File: config.mk
export PLATFORM = ihp-sg13g2
export DESIGN_NAME = blake_ctrl
export DESIGN_NICKNAME = d
export VERILOG_FILES = /design/src/rtl/blake_ctrl.sv
export SDC_FILE = /design/constraint.sdc
export NUM_CORES = 1
export LEC_CHECK = 0
export BUFFER_PORTS_ARGS = -buffer_cell sg13g2_buf_4
export CORE_ASPECT_RATIO = 0.75
export CORE_UTILIZATION = 50
export DETAILED_ROUTE_END_ITERATION = 8
export PLACE_DENSITY = 0.73
export SLEW_MARGIN = 10
export SYNTH_ARGS = -nofsm -noshare
export SYNTH_HDL_FRONTEND = slang
export SYNTH_SLANG_ARGS = --single-unit
File: constraint.sdc
create_clock -name clk -period 3.1 [get_ports clk]
set_input_delay 0.62 -clock clk [delete_from_list [all_inputs] [get_ports clk]]
set_output_delay 0.62 -clock clk [all_outputs]
set_load 0.02 [all_outputs]
File: src/rtl/blake_ctrl.sv
// Blake-512 block sequencer: message load handshake, bit counter t, and the
// init / 128-step G round / finalization enables for the compression datapath.
module blake_ctrl #(
  parameter int unsigned WORD_W = 64,
  parameter int unsigned NWORDS = 16,
  parameter int unsigned T_W    = 128,
  parameter int unsigned WDOG   = 140
) (
  input  logic              clk,
  input  logic              rst,
  input  logic              start,
  input  logic              in_valid,
  output logic              in_ready,
  input  logic [WORD_W-1:0] in_word,
  input  logic [10:0]       in_bits,
  input  logic              count_done,
  output logic              msg_we,
  output logic [3:0]        msg_widx,
  output logic              h_iv,
  output logic              init_en,
  output logic [T_W-1:0]    t_cnt,
  output logic              t_zero,
  output logic              round_ing,
  output logic              final_en,
  output logic              out_valid,
  input  logic              out_ready,
  output logic              busy,
  output logic              err
);

  localparam int unsigned WdW     = $clog2(WDOG + 1);
  localparam logic [3:0]  LastIdx = 4'(NWORDS - 1);
  localparam logic [WdW-1:0] WdLimit = WdW'(WDOG);

  typedef enum logic [2:0] {StIdle, StLoad, StInit, StRound, StFinal, StDone} state_e;

  state_e         state_q, state_d;
  logic [3:0]     widx_q, widx_d;
  logic [10:0]    bits_q, bits_d;
  logic [T_W-1:0] t_q, t_d;
  logic           first_q, first_d;
  logic           err_q, err_d;
  logic [WdW-1:0] wd_q, wd_d;

  // Word data flows straight into the datapath message register.
  logic unused_word;
  assign unused_word = ^in_word;

  always_ff @(posedge clk) begin
    if (rst) begin
      state_q <= StIdle;
      widx_q  <= '0;
      bits_q  <= '0;
      t_q     <= '0;
      first_q <= 1'b0;
      err_q   <= 1'b0;
      wd_q    <= '0;
    end else begin
      state_q <= state_d;
      widx_q  <= widx_d;
      bits_q  <= bits_d;
      t_q     <= t_d;
      first_q <= first_d;
      err_q   <= err_d;
      wd_q    <= wd_d;
    end
  end

  always_comb begin
    state_d   = state_q;
    widx_d    = widx_q;
    bits_d    = bits_q;
    t_d       = t_q;
    first_d   = first_q;
    err_d     = err_q;
    wd_d      = wd_q;
    in_ready  = 1'b0;
    msg_we    = 1'b0;
    h_iv      = 1'b0;
    init_en   = 1'b0;
    t_zero    = 1'b0;
    round_ing = 1'b0;
    final_en  = 1'b0;
    out_valid = 1'b0;
    t_cnt     = t_q;
    unique case (state_q)
      StIdle: begin
        if (start) begin
          first_d = 1'b1;
          t_d     = '0;
          err_d   = 1'b0;
          state_d = StLoad;
        end
      end
      StLoad: begin
        in_ready = 1'b1;
        if (in_valid) begin
          msg_we = 1'b1;
          if (widx_q == 4'd0) bits_d = in_bits;
          if (widx_q == LastIdx) begin
            widx_d  = 4'd0;
            state_d = StInit;
          end else begin
            widx_d = widx_q + 4'd1;
          end
        end
      end
      StInit: begin
        init_en = 1'b1;
        h_iv    = first_q;
        t_zero  = (bits_q == 11'd0);
        // Datapath samples the already-advanced t during init_en.
        t_cnt   = t_q + T_W'(bits_q);
        t_d     = t_cnt;
        first_d = 1'b0;
        wd_d    = '0;
        state_d = StRound;
      end
      StRound: begin
        if (wd_q == WdLimit) begin
          err_d   = 1'b1;
          state_d = StIdle;
        end else begin
          round_ing = 1'b1;
          wd_d      = wd_q + 1'b1;
          if (count_done) state_d = StFinal;
        end
      end
      StFinal: begin
        final_en = 1'b1;
        state_d  = StDone;
      end
      StDone: begin
        out_valid = 1'b1;
        if (out_ready) begin
          state_d = StLoad;
          if (start) begin
            first_d = 1'b1;
            t_d     = '0;
            err_d   = 1'b0;
          end
        end
      end
      default: state_d = StIdle;
    endcase
  end

  assign msg_widx = widx_q;
  assign busy     = (state_q != StIdle);
  assign err      = err_q;

endmodule
; Word-level counts from Yosys, hierarchy flattened
; Index checks and enable logic that the tools add are counted.
[totals]
register_bits = 156
elab_cells = 68
in_bits = 81
[classes]
n_reduce_logical = 13
mux = 31
n_addsub = 3
n_eq_ne = 14
[op_table]
columns = op, count
row1 = $mux W128, 3
row2 = $pmux W128 S3, 1
row3 = $add A128 B11 Y128, 1
row4 = $mux W3, 6
row5 = $pmux W3 S6, 1
row6 = $pmux W8 S2, 1
row7 = $mux W1, 15
row8 = $ne A2 B2 Y1 const B, 6
row9 = $logic_not A11 Y1, 1
row10 = $reduce_bool A3 Y1, 3
row11 = $add A8 B1 Y8 const B, 1
row12 = $eq A8 B8 Y1 const B, 1
row13 = $mux W8, 1
row14 = $eq A3 B2 Y1 const B, 2
row15 = $eq A3 B3 Y1 const B, 2
row16 = $pmux W1 S3, 2
row17 = $reduce_and A2 Y1, 3
row18 = $reduce_and A3 Y1, 2
row19 = $reduce_and A5 Y1, 1
row20 = $add A4 B1 Y4 const B, 1
row21 = $eq A4 B4 Y1 const B, 1
row22 = $logic_not A4 Y1, 1
row23 = $mux W4, 1
row24 = $eq A3 B1 Y1 const B, 1
row25 = other kinds (3), 3

; Longest topological paths before layout
; Gate-level depths: netlist of run 1.
[depth]
ltp_word = 4
depth_mapped = 14

; Worst setup path before layout of run 1
; No wires, ideal clock.
[synth_timing]
kind = register to output
from = reg t_q[53]
to = out t_cnt[119]
stages_incl_launch_ff = 15
arrival_time_ns = 1.807
path_slack_ns = 0.673
cell_sequence = dfrbpq_1 buf_8 and4_1 buf_2 and4_1 buf_4 nand3_1 buf_4 nor4_2 nand3_1 buf_4 or4_1 buf_1 nor2_1 xor2_1
[synth_via]
elab_chain_cells = 2
[synth_lines]
columns = element, line_no
row1 = "start, declared", 40  ; logic [T_W-1:0] t_q, t_d;
row2 = "start signal, assigned", 62  ; t_q <= t_d;
row3 = $add A128 B11 Y128, 113  ; t_cnt = t_q + T_W'(bits_q);
row4 = $mux W128, 86  ; unique case (state_q)
row5 = "end, declared", 21  ; output logic [T_W-1:0] t_cnt,
; Every way passes these cells.

; Worst setup path after layout of run 1
[layout_timing]
from = reg t_q[76]
to = out t_cnt[114]
; Same word-level chain as after synthesis.

==> reports/qor.csv, run 1 <==
metric,value,unit
status,finished with violations,
violated checks,fanout limit,
Avg WL per Cell,27.51,µm
initial drt markers,800,
routing usage on Metal3,20.12,%
Final setup viols,0,
post-route clock period utilization,99.39,%
Final Core Density,63.63,%
Core ar.,42810,µm²
vias in the first global route,12040,
Die H,216.2,µm
number of I/O pins,223,
Routed WL,55.82,mm
actual slew at the worst max-slew pin,652.0,ps
initial core utilization,51.14,%
total gr overflow,0,
CTS Buf Count,49,
Area Growth Syn to Fin,24.42,%
crit path kind,reg -> out,
global routing usage on Metal2,27.71,%
routed vias,12704,
peak supply drop,3069,µV
final critical-path required period,3081,ps
n_diodes,0,
YS warnings,1,
WL Metal3,25.97,mm
Most Crowded Layer GR,Metal2,
Commonest cells post-synth,"194 x nand2_1, 156 x dfrbpq_1, 145 x buf_1, 124 x o21ai_1, 123 x nor2_1",
register area share after synthesis,34.91,%
gr usage total,11.81,%
top_reg_cell synth,dfrbpq_1,
Cell variety after synth,33,
"Avg Cell Area, Syn",13.42,µm²
Hold WS,300.8,ps
CTS tree,done,
IO Port Bufs,158,
final number of max-transition violations,0,
crit end category,output port,
max_cap viols,0,
Critical Path Start Type,flip-flop,
Metal4 Use GR,0.06433,%
nets,2108,
Synth top area share,34.91,%
pwr/cell area,205.7,nW/µm²
XOR/XNOR share of the synthesized area,10.01,%
worst-path maximum fanout,6,
layout cell share with drive strength beyond 1,15.28,%
"Reg clk slew, reported paths",30,ps
DRT Pass-1 Iters,5,
number of fill cells,2236,
Post-Syn Area,21890,µm²
CTS root buffer,buf_8,
CTS max path bufs,3,
Hold Crit Class,reg -> reg,
first-pass GRT wire length,84.02,mm
average vias per placed instance,6.261,
CP Data Required Time,2480,ps
final hold violation count,0,
ANT nets after route,0,
dominant cell type by area after synthesis,dfrbpq_1,
DRT Metal2 WL,26.97,mm
largest net degree at the start of global routing,17,
hpwl dp,42.96,mm
Site Rows,47,
Cells after Synth,1632,
RSZ-0062 raised after global routing,true,
clk_skew,5.721,ps
crit path DAT,2460,ps
worst rel slew slack,74.00,%
Well Taps,0,
number of max-fanout violations in the final report,1,
P_leak,1.134,µW
Compound-Gate Fraction of Synth Area,13.18,%
setup ws final,18.83,ps
Simple-Gate Fraction of Synth Area,32.87,%
pre-CTS WS,222.3,ps
leading cell type by number of instances after synthesis,nand2_1,
most area-consuming cells after synthesis,"dfrbpq_1 35%, nand2_1 6.4%, xnor2_1 6.2%",
clock latency at the later pin of the worst-skew pair,380,ps
"FF+latch count, synth",156,
DRC errors left,0,
Die ar.,59810,µm²
Sinks on Clock Net,156,
initial antenna violation count,0,
fmax,324.6,MHz
DR WL Metal4,2.689,mm
GPL Wtd Cong,0.5232,
Worst R2R Path Depth,13,
die width,276.6,µm
mux contribution to synthesized area,0.6630,%
Hold Crit Depth,1,
largest family of logic cells by synthesized area,simple AND/OR/NAND/NOR gates,
number of H-tree levels,5,
## cell usage in the layout (no fill, tap or decap), types with 20 or more instances in the layout
cell type,synthesis,routed
nand2_1,194,191
xnor2_1,94,94
nor2_1,123,115
nand3_1,73,73
tiehi,1,156
nand4_1,59,59
inv_1,44,48
dfrbpq_1,156,142
a21oi_1,98,97
nand2b_1,25,24
buf_1,145,184
nor4_1,44,38
o21ai_1,124,124
and3_1,22,20
a21o_1,39,36
and2_1,57,56
buf_4,11,170
xor2_1,57,57
buf_8,2,35
buf_2,36,27
a22oi_1,32,32
nor3_1,87,83
## timing repair
action	in CTS	in global routing
endpoints found under the setup margin	60	90
setup buffers	10	63
resized for setup	9	60
pin swaps	6	37
hold buffers	0	0
## registers in the layout (all words and copies together) (netlist names)
register / cells
t_q: 128
msg_widx: 4
err: 1
first_q: 1
state_q: 3
wd_q: 8
bits_q: 11
## cell families after synthesis
family / Yosys count
AND/OR/NAND/NOR: 783
AO/OA/AOI/OAI: 295
buffers and inverters: 238
flip-flops: 156
XOR/XNOR: 151
multiplexers: 8
other: 1
## per-stage QoR
stage	power [µW]	area, µm²	instances	setup TNS (ps)
after global placement	3337	24860	1903	0
after floorplan	3128	23020	1787	0
after CTS	5598	26520	1966	-219.4
final	5604	27240	2029	0
after detailed placement	3346	24860	1903	0
after global routing	5763	27240	2029	-165.3
## final timing paths
check	start	to	slack, ps
min	t_q[52]$_SDFFE_PP0P_	t_q[52]$_SDFFE_PP0P_	300
max	t_q[76]$_SDFFE_PP0P_	t_cnt[114]	20
min reg2reg	t_q[52]$_SDFFE_PP0P_	t_q[52]$_SDFFE_PP0P_	300
max reg2reg	state_q[1]$_SDFFE_PP0P_	t_q[79]$_SDFFE_PP0P_	390
## critical path, stage by stage (launching register included)
cell and delay [ps]:
dfrbpq_1 250, nand4_1 140, buf_2 120, buf_1 90, nor4_2 260, nand3_1 280
nor2_1 160, nand2_1 150, or4_1 250, nor3_1 140, xnor2_1 120, buf_4 130
## routing by layer
layer | vias to the layer above | share of wire, %
Metal3 | 523 | 47
Metal4 | 21 | 4.8
Metal5 | - | 0.33
Metal2 | 5824 | 48
Metal1 | 6336 | -
## final cells by class
type,count,area [µm²],area share (%)
multi-input cells,1237,12580,46.18
flip-flops and latches,156,7668,28.15
repair buffers,383,4095,15.03
clock buffers,49,1504,5.522
tie cells,156,1132,4.156
inverters,44,239.5,0.8792
clock inverters,4,21.77,0.07993
## report_power, final
group / switching, µW / internal, µW / total [µW]
logic: 374 / 166 / 540
registers: 27.7 / 2770 / 2800
clock network: 731 / 1530 / 2270
Power figures use the tool's default switching activity.
==> run 2, diff against run 1 <==
Settings changed: CORE_MARGIN from default to 22, MAX_ROUTING_LAYER from default to Metal4.
==> run 2 against run 1 <==
Effect of this change:
- the run still ends with fanout limit unresolved
- critical endpoint is now t_cnt[71]
- fmax rose by 2.2%
- die area grew 7.6%
- wire length up 3.1%
- cell area rose by 0.15%
- first-iteration DRC count grew 12%
- utilization barely moved
- largest cell class unchanged
- sequential power hardly changed
- cell count up 0.20%
- total power down 0.27%
- setup slack better by 67 ps
- critical path type unchanged
- clock-buffer cell count unchanged
- flip-flop and latch count unchanged
- largest power group unchanged
==> reports/qor.csv, run 2 (synthesized netlist as in run 1, its figures left out) <==
metric,value,unit,change
crit path kind,reg -> out,,
Well Taps,0,,unchanged
hpwl dp,44.17,mm,+2.8%
P_int,4465,µW,-0.13%
critical path's most frequent cell,buf_1,,
CTS root buffer,buf_8,,
P_leak,1.135,µW,about the same
worst-path cell chain,nand3_1 -> buf_4 -> buf_1 -> buf_1 -> buf_1 -> buf_1 -> buf_1 -> buf_1 -> buf_1 -> buf_1 -> buf_1 -> buf_1 -> buf_1 -> buf_1 -> or2_1 -> nor3_2 -> nand2_1 -> xnor2_1 -> buf_4,,
initial core utilization,51.04,%,-0.10 points
RR Endpoint,t_q[62]$_SDFFE_PP0P_,,
worst rel slew slack,77.19,%,+3.2 points
die width,285.6,µm,+3.3%
number of fill cells,2238,,+0.089%
CP max stage delay,260,ps,-20 ps
Hold WS,309.5,ps,+8.784 ps
max_cap viols,0,,unchanged
initial antenna violation count,0,,unchanged
CTS tree,done,,
pwr/cell area,204.9,nW/µm²,-0.42%
Sinks on Clock Net,156,,unchanged
"most common cell after layout, fill and taps aside",buf_1,,
CTS Buf Count,49,,unchanged
final critical-path required period,3014,ps,-67.27 ps
DRC errors left,0,,unchanged
final hold violation count,0,,unchanged
average vias per placed instance,6.304,,+0.68%
Die ar.,64330,µm²,+7.6%
final number of max-transition violations,0,,unchanged
Worst R2R Path Depth,10,,-3
vias in the first global route,12223,,+1.5%
worst-path maximum fanout,7,,+1
sw power,1123,µW,-0.81%
number of H-tree levels,5,,unchanged
DRT Pass-1 Iters,5,,unchanged
peak supply drop,5152,µV,+68%
Hold Crit Class,reg -> reg,,
Seq pwr share,50.1,%,+0.2 points
nets,2112,,+0.19%
Die H,225.2,µm,+4.2%
clk_skew,5.715,ps,-0.005770 ps
"Slowest-stage cell, CP",dfrbpq_1,,
number of I/O pins,223,,unchanged
crit end category,output port,,
largest registers,"t_q (128), bits_q (11), wd_q (8)",,
first-pass GRT wire length,86.60,mm,+3.1%
Critical Path Start Type,flip-flop,,
R2R setup slack,650,ps,+260 ps
Hold Buf Count CTS,0,,unchanged
Gate power share,9.6,%,about the same
layout cell share with drive strength beyond 1,15.20,%,-0.079 points
fmax,331.8,MHz,+2.2%
Sw Ratio,20.10,%,-0.11 points
n_diodes,0,,unchanged
Core ar.,42890,µm²,+0.20%
area of the multi-input gates,12600,µm²,+0.19%
CP Data Required Time,2480,ps,about the same
clock latency at the later pin of the worst-skew pair,370,ps,about the same
RSZ-0062 raised after global routing,true,,
Final Instance Area,27280,µm²,+0.15%
reg2reg start,state_q[1]$_SDFFE_PP0P_,,
violated checks,fanout limit,,
power share of the clock group,40.3,%,about the same
routed vias,12816,,+0.88%
max reg flops,128,,unchanged
Routed WL,57.56,mm,+3.1%
CTS max path bufs,3,,unchanged
post-route clock period utilization,97.22,%,-2.2 points
actual slew at the worst max-slew pin,571.9,ps,-80.15 ps
gr usage total,15.80,%,+4.0 points
GPL Wtd Cong,0.6444,,+23%
crit path from,t_q[64]$_SDFFE_PP0P_,,
register with the most flip-flops,t_q,,
ANT nets after route,0,,unchanged
status,finished with violations,,
crit path DAT,2390,ps,-70 ps
end of the critical path,t_cnt[71],,
"commonest cells after routing, fill and taps aside","193 x buf_1, 189 x nand2_1, 172 x buf_4, 156 x tiehi, 141 x dfrbpq_1",,
Final setup viols,0,,unchanged
Area Growth Syn to Fin,24.61,%,
initial drt markers,896,,+12%
Area after DPL,24810,µm²,-0.20%
"Reg clk slew, reported paths",30,ps,about the same
largest net degree at the start of global routing,17,,unchanged
total gr overflow,0,,unchanged
area occupied by registers,7669,µm²,about the same
IO Port Bufs,158,,unchanged
number of max-fanout violations in the final report,1,,unchanged
Avg WL per Cell,28.31,µm,+2.9%
Site Rows,47,,unchanged
## run 2: changes by cell type in the layout (fill, tap and decap cells not counted), moves of 3 or more
| cell | before | now |
|---|---|---|
| buf_1 | 184 | 193 |
| nor2_1 | 115 | 118 |
| buf_2 | 27 | 21 |
| nor2_2 | 10 | 7 |
## run 2: critical path: cells and delay by family (launching register included)
kind          cells  cell delay, ps
xor+xnor          1             160
buf+inv          14            1130
simple gates      4             480
flops             1             260
## run 2: timing repair
item	CTS	global route
resized for setup	17	59
cloned	0	0
setup buffers	15	67
setup endpoints to repair	68	88
pin swaps	11	43
## run 2: final cells by class
cell class | count | area share [%]
clock buffer | 49 | 5.513
sequential | 156 | 28.11
timing repair buffer | 387 | 15.07
inverter | 44 | 0.8778
multi-input combinational | 1237 | 46.20
tie | 156 | 4.150
clock inverter | 4 | 0.07980
## run 2: power groups by stage
stage	Combinational [µW]	Clock [µW]	Sequential, µW
3_3_place_gp	516	0	2820
5_1_grt	595	2350	2800
3_5_place_dp	522	0	2820
6_report	538	2250	2800
4_1_cts	528	2260	2800
2_1_floorplan	326	0	2800
## run 2: worst min path at each step
| stage | start | end | cells after the start |
|---|---|---|---|
| after CTS | wd_q[7]$_SDFFE_PP0P_ | wd_q[7]$_SDFFE_PP0P_ | 2 |
| after global routing | wd_q[6]$_SDFFE_PP0P_ | wd_q[6]$_SDFFE_PP0P_ | 2 |
| after floorplan | wd_q[7]$_SDFFE_PP0P_ | wd_q[7]$_SDFFE_PP0P_ | 2 |
| after global placement | first_q$_SDFFE_PP0P_ | first_q$_SDFFE_PP0P_ | 2 |
| after detailed placement | wd_q[7]$_SDFFE_PP0P_ | wd_q[7]$_SDFFE_PP0P_ | 2 |
| final | wd_q[7]$_SDFFE_PP0P_ | wd_q[7]$_SDFFE_PP0P_ | 2 |
## run 2: per-layer routing
layer,wire [µm],global-route usage [%],vias up
Metal3,26510,18.90,582
Metal4,3239,0.1609,0
Metal1,-,-,6337
Metal2,27820,27.52,5897
Metal5,0,-,-
## run 2: stage by stage
| step | util (%) | power (µW) | cells | TNS, ps | setup slack [ps] |
|---|---|---|---|---|---|
| global route | 63.61 | 5749 | 2033 | -124.6 | -33.11 |
| detailed placement | 57.84 | 3344 | 1898 | 0 | 205.9 |
| finish | 63.61 | 5589 | 2033 | 0 | 86.10 |
| CTS | 61.89 | 5585 | 1966 | -4.255 | -4.255 |
| floorplan | - | 3128 | 1787 | 0 | 673.2 |
| global placement | 57.84 | 3336 | 1898 | 0 | 281.2 |
==> run 3, diff against run 2 <==
Settings changed: CORE_UTILIZATION 50 to 60, PLACE_DENSITY 0.73 to 0.86.
==> run 3 against run 2 <==
Effect of this change:
- the flow still finishes with violations (fanout limit)
- non-clock buffer count down 22
- wire length increased by 0.36%
- largest cell class unchanged
- clock skew is 1.9 ps higher
- critical endpoint is now t_cnt[59]
==> reports/qor.csv, run 3 (synthesized netlist as in run 1, its figures left out) <==
metric,value,unit,change
status,finished with violations,,
violated checks,fanout limit,,
actual slew at the worst max-slew pin,550.3,ps,-21.59 ps
P_leak,0.7283,µW,-36%
GPL Wtd Cong,0.6395,,-0.76%
initial drt markers,1175,,+31%
"Slowest-stage cell, CP",or4_1,,
number of I/O pins,223,,unchanged
crit path kind,reg -> out,,
CTS max path bufs,3,,unchanged
die width,264.6,µm,-7.4%
worst rel slew slack,78.05,%,+0.86 points
total gr overflow,0,,unchanged
"Reg clk slew, reported paths",30,ps,about the same
nets,2090,,-1.0%
Final Core Density,75.76,%,+12 points
CP Data Required Time,2480,ps,about the same
Hold Crit Class,reg -> reg,,
setup ws final,38.72,ps,-47.38 ps
max_cap viols,0,,unchanged
Site Rows,43,,-8.5%
Die H,209.4,µm,-7.0%
hpwl dp,43.17,mm,-2.3%
fmax,326.7,MHz,-1.5%
layout cell share with drive strength beyond 1,15.22,%,+0.017 points
area occupied by registers,7660,µm²,-0.12%
first-pass GRT wire length,85.98,mm,-0.71%
Routed WL,57.77,mm,+0.36%
Final Instance Area,27130,µm²,-0.57%
final number of max-transition violations,0,,unchanged
clock latency at the later pin of the worst-skew pair,370,ps,about the same
worst-path cell chain,nand4_1 -> or4_1 -> nor4_2 -> and2_1 -> a22oi_1 -> buf_1 -> nor3_1 -> xnor2_1 -> buf_4,,
post-route clock period utilization,98.75,%,+1.5 points
initial core utilization,61.14,%,+10 points
average vias per placed instance,6.605,,+4.8%
number of H-tree levels,5,,unchanged
Sinks on Clock Net,156,,unchanged
number of max-fanout violations in the final report,1,,unchanged
R2R setup slack,630,ps,-20 ps
Worst Hold Launch,first_q$_SDFFE_PP0P_,,
"most common cell after layout, fill and taps aside",nand2_1,,
DRT Pass-1 Iters,5,,unchanged
CTS Buf Count,49,,unchanged
Area Growth Syn to Fin,23.91,%,
number of fill cells,1541,,-31%
peak supply drop,5114,µV,-0.73%
CP max stage delay,320,ps,+60 ps
crit end category,output port,,
crit path DAT,2440,ps,+50 ps
n_diodes,0,,unchanged
Critical Path Start Type,flip-flop,,
Worst Hold End,first_q$_SDFFE_PP0P_,,
register with the most flip-flops,t_q,,
largest registers,"t_q (128), bits_q (11), wd_q (8)",,
Die ar.,55410,µm²,-14%
Core ar.,35810,µm²,-17%
Area after DPL,24720,µm²,-0.35%
DRC errors left,0,,unchanged
final hold violation count,0,,unchanged
TNS Setup,0,ps,unchanged
largest net degree at the start of global routing,17,,unchanged
RR Endpoint,t_q[92]$_SDFFE_PP0P_,,
routed vias,13283,,+3.6%
gr usage total,17.99,%,+2.2 points
Well Taps,0,,unchanged
vias in the first global route,12269,,+0.38%
clk_skew,7.592,ps,+1.877 ps
worst path buffer plus inverter count,2,,-12
final critical-path required period,3061,ps,+47.38 ps
reg2reg start,t_q[17]$_SDFFE_PP0P_,,
Final setup viols,0,,unchanged
Hold Crit Depth,2,,unchanged
IO Port Bufs,158,,unchanged
CTS tree,done,,
initial antenna violation count,0,,unchanged
worst-path maximum fanout,8,,+1
Avg WL per Cell,28.73,µm,+1.5%
"commonest cells after routing, fill and taps aside","191 x nand2_1, 171 x buf_4, 171 x buf_1, 156 x tiehi, 146 x dfrbpq_1",,
CTS root buffer,buf_8,,
Hold Buf Count CTS,0,,unchanged
Worst R2R Path Depth,11,,+1
max reg flops,128,,unchanged
pwr/cell area,206.8,nW/µm²,+0.93%
pre-CTS WS,220.8,ps,+14.89 ps
Top delay family on crit path,simple AND/OR/NAND/NOR gates,,
ANT nets after route,0,,unchanged
area of the multi-input gates,12610,µm²,about the same
==> run 3: cell count changes in the layout (fill, tap and decap cells not counted), sizes merged <==
cell	previous run	this run
buf	436	414
==> run 3: cell type report <==
type / count / area share, %
timing repair buffer: 365 / 14.60
clock inverter: 4 / 0.08026
tie: 156 / 4.173
multi-input combinational: 1237 / 46.48
inverter: 44 / 0.8895
clock buffer: 49 / 5.544
sequential: 156 / 28.24
==> run 3: power by group <==
| part | internal [µW] | switching (µW) | total [µW] |
|---|---|---|---|
| logic | 165 | 379 | 545 |
| registers | 2770 | 29.3 | 2800 |
| clock network | 1530 | 731 | 2260 |
==> run 3: worst max-delay path by stage <==
stage                             to  slack, ps                 start  cells past startpoint
after floorplan           t_cnt[119]        670  t_q[53]$_SDFFE_PP0P_                     14
after global placement    t_cnt[105]        240  t_q[42]$_SDFFE_PP0P_                     10
after detailed placement  t_cnt[105]        220  t_q[42]$_SDFFE_PP0P_                     10
after CTS                 t_cnt[103]          8  t_q[14]$_SDFFE_PP0P_                      9
after global routing      t_cnt[106]        -90  t_q[93]$_SDFFE_PP0P_                     11
final                      t_cnt[59]         40  t_q[17]$_SDFFE_PP0P_                      9
==> run 3: through the flow <==
stage | cells | hold WS [ps] | total power, µW
6_report | 2011 | 307.1 | 5610
5_1_grt | 2011 | 323.3 | 5751
4_1_cts | 1957 | 300.5 | 5582
3_5_place_dp | 1883 | 295.4 | 3343
3_3_place_gp | 1883 | 287.6 | 3328
2_1_floorplan | 1787 | 272.4 | 3128
==> run 3: layer usage <==
metal   GRT usage [%]  vias up  routed length, µm
Metal3          20.73      963              25050
Metal2          31.89     6024              27640
Metal1              -     6296                  -
Metal5              -        -                  0
Metal4         0.6439        0               5075
==> run 3: worst register-to-register path, stage delays in order, from the launching register on <==
cell,delay [ps]
dfrbpq_1,240
nand4_1,200
or4_1,320
nor4_2,220
buf_1,130
buf_1,70
a22oi_1,150
buf_4,140
buf_1,130
nor2_1,450
nand2_1,150
o21ai_1,130
==> run 3: timing repair <==
| action | in CTS | in global routing |
|---|---|---|
| cloned | 0 | 0 |
| gates resized for setup | 20 | 44 |
| endpoints found under the hold margin | 0 | 0 |
| pin swaps | 12 | 31 |
| setup endpoints to repair | 59 | 90 |
| setup buffers | 21 | 54 |
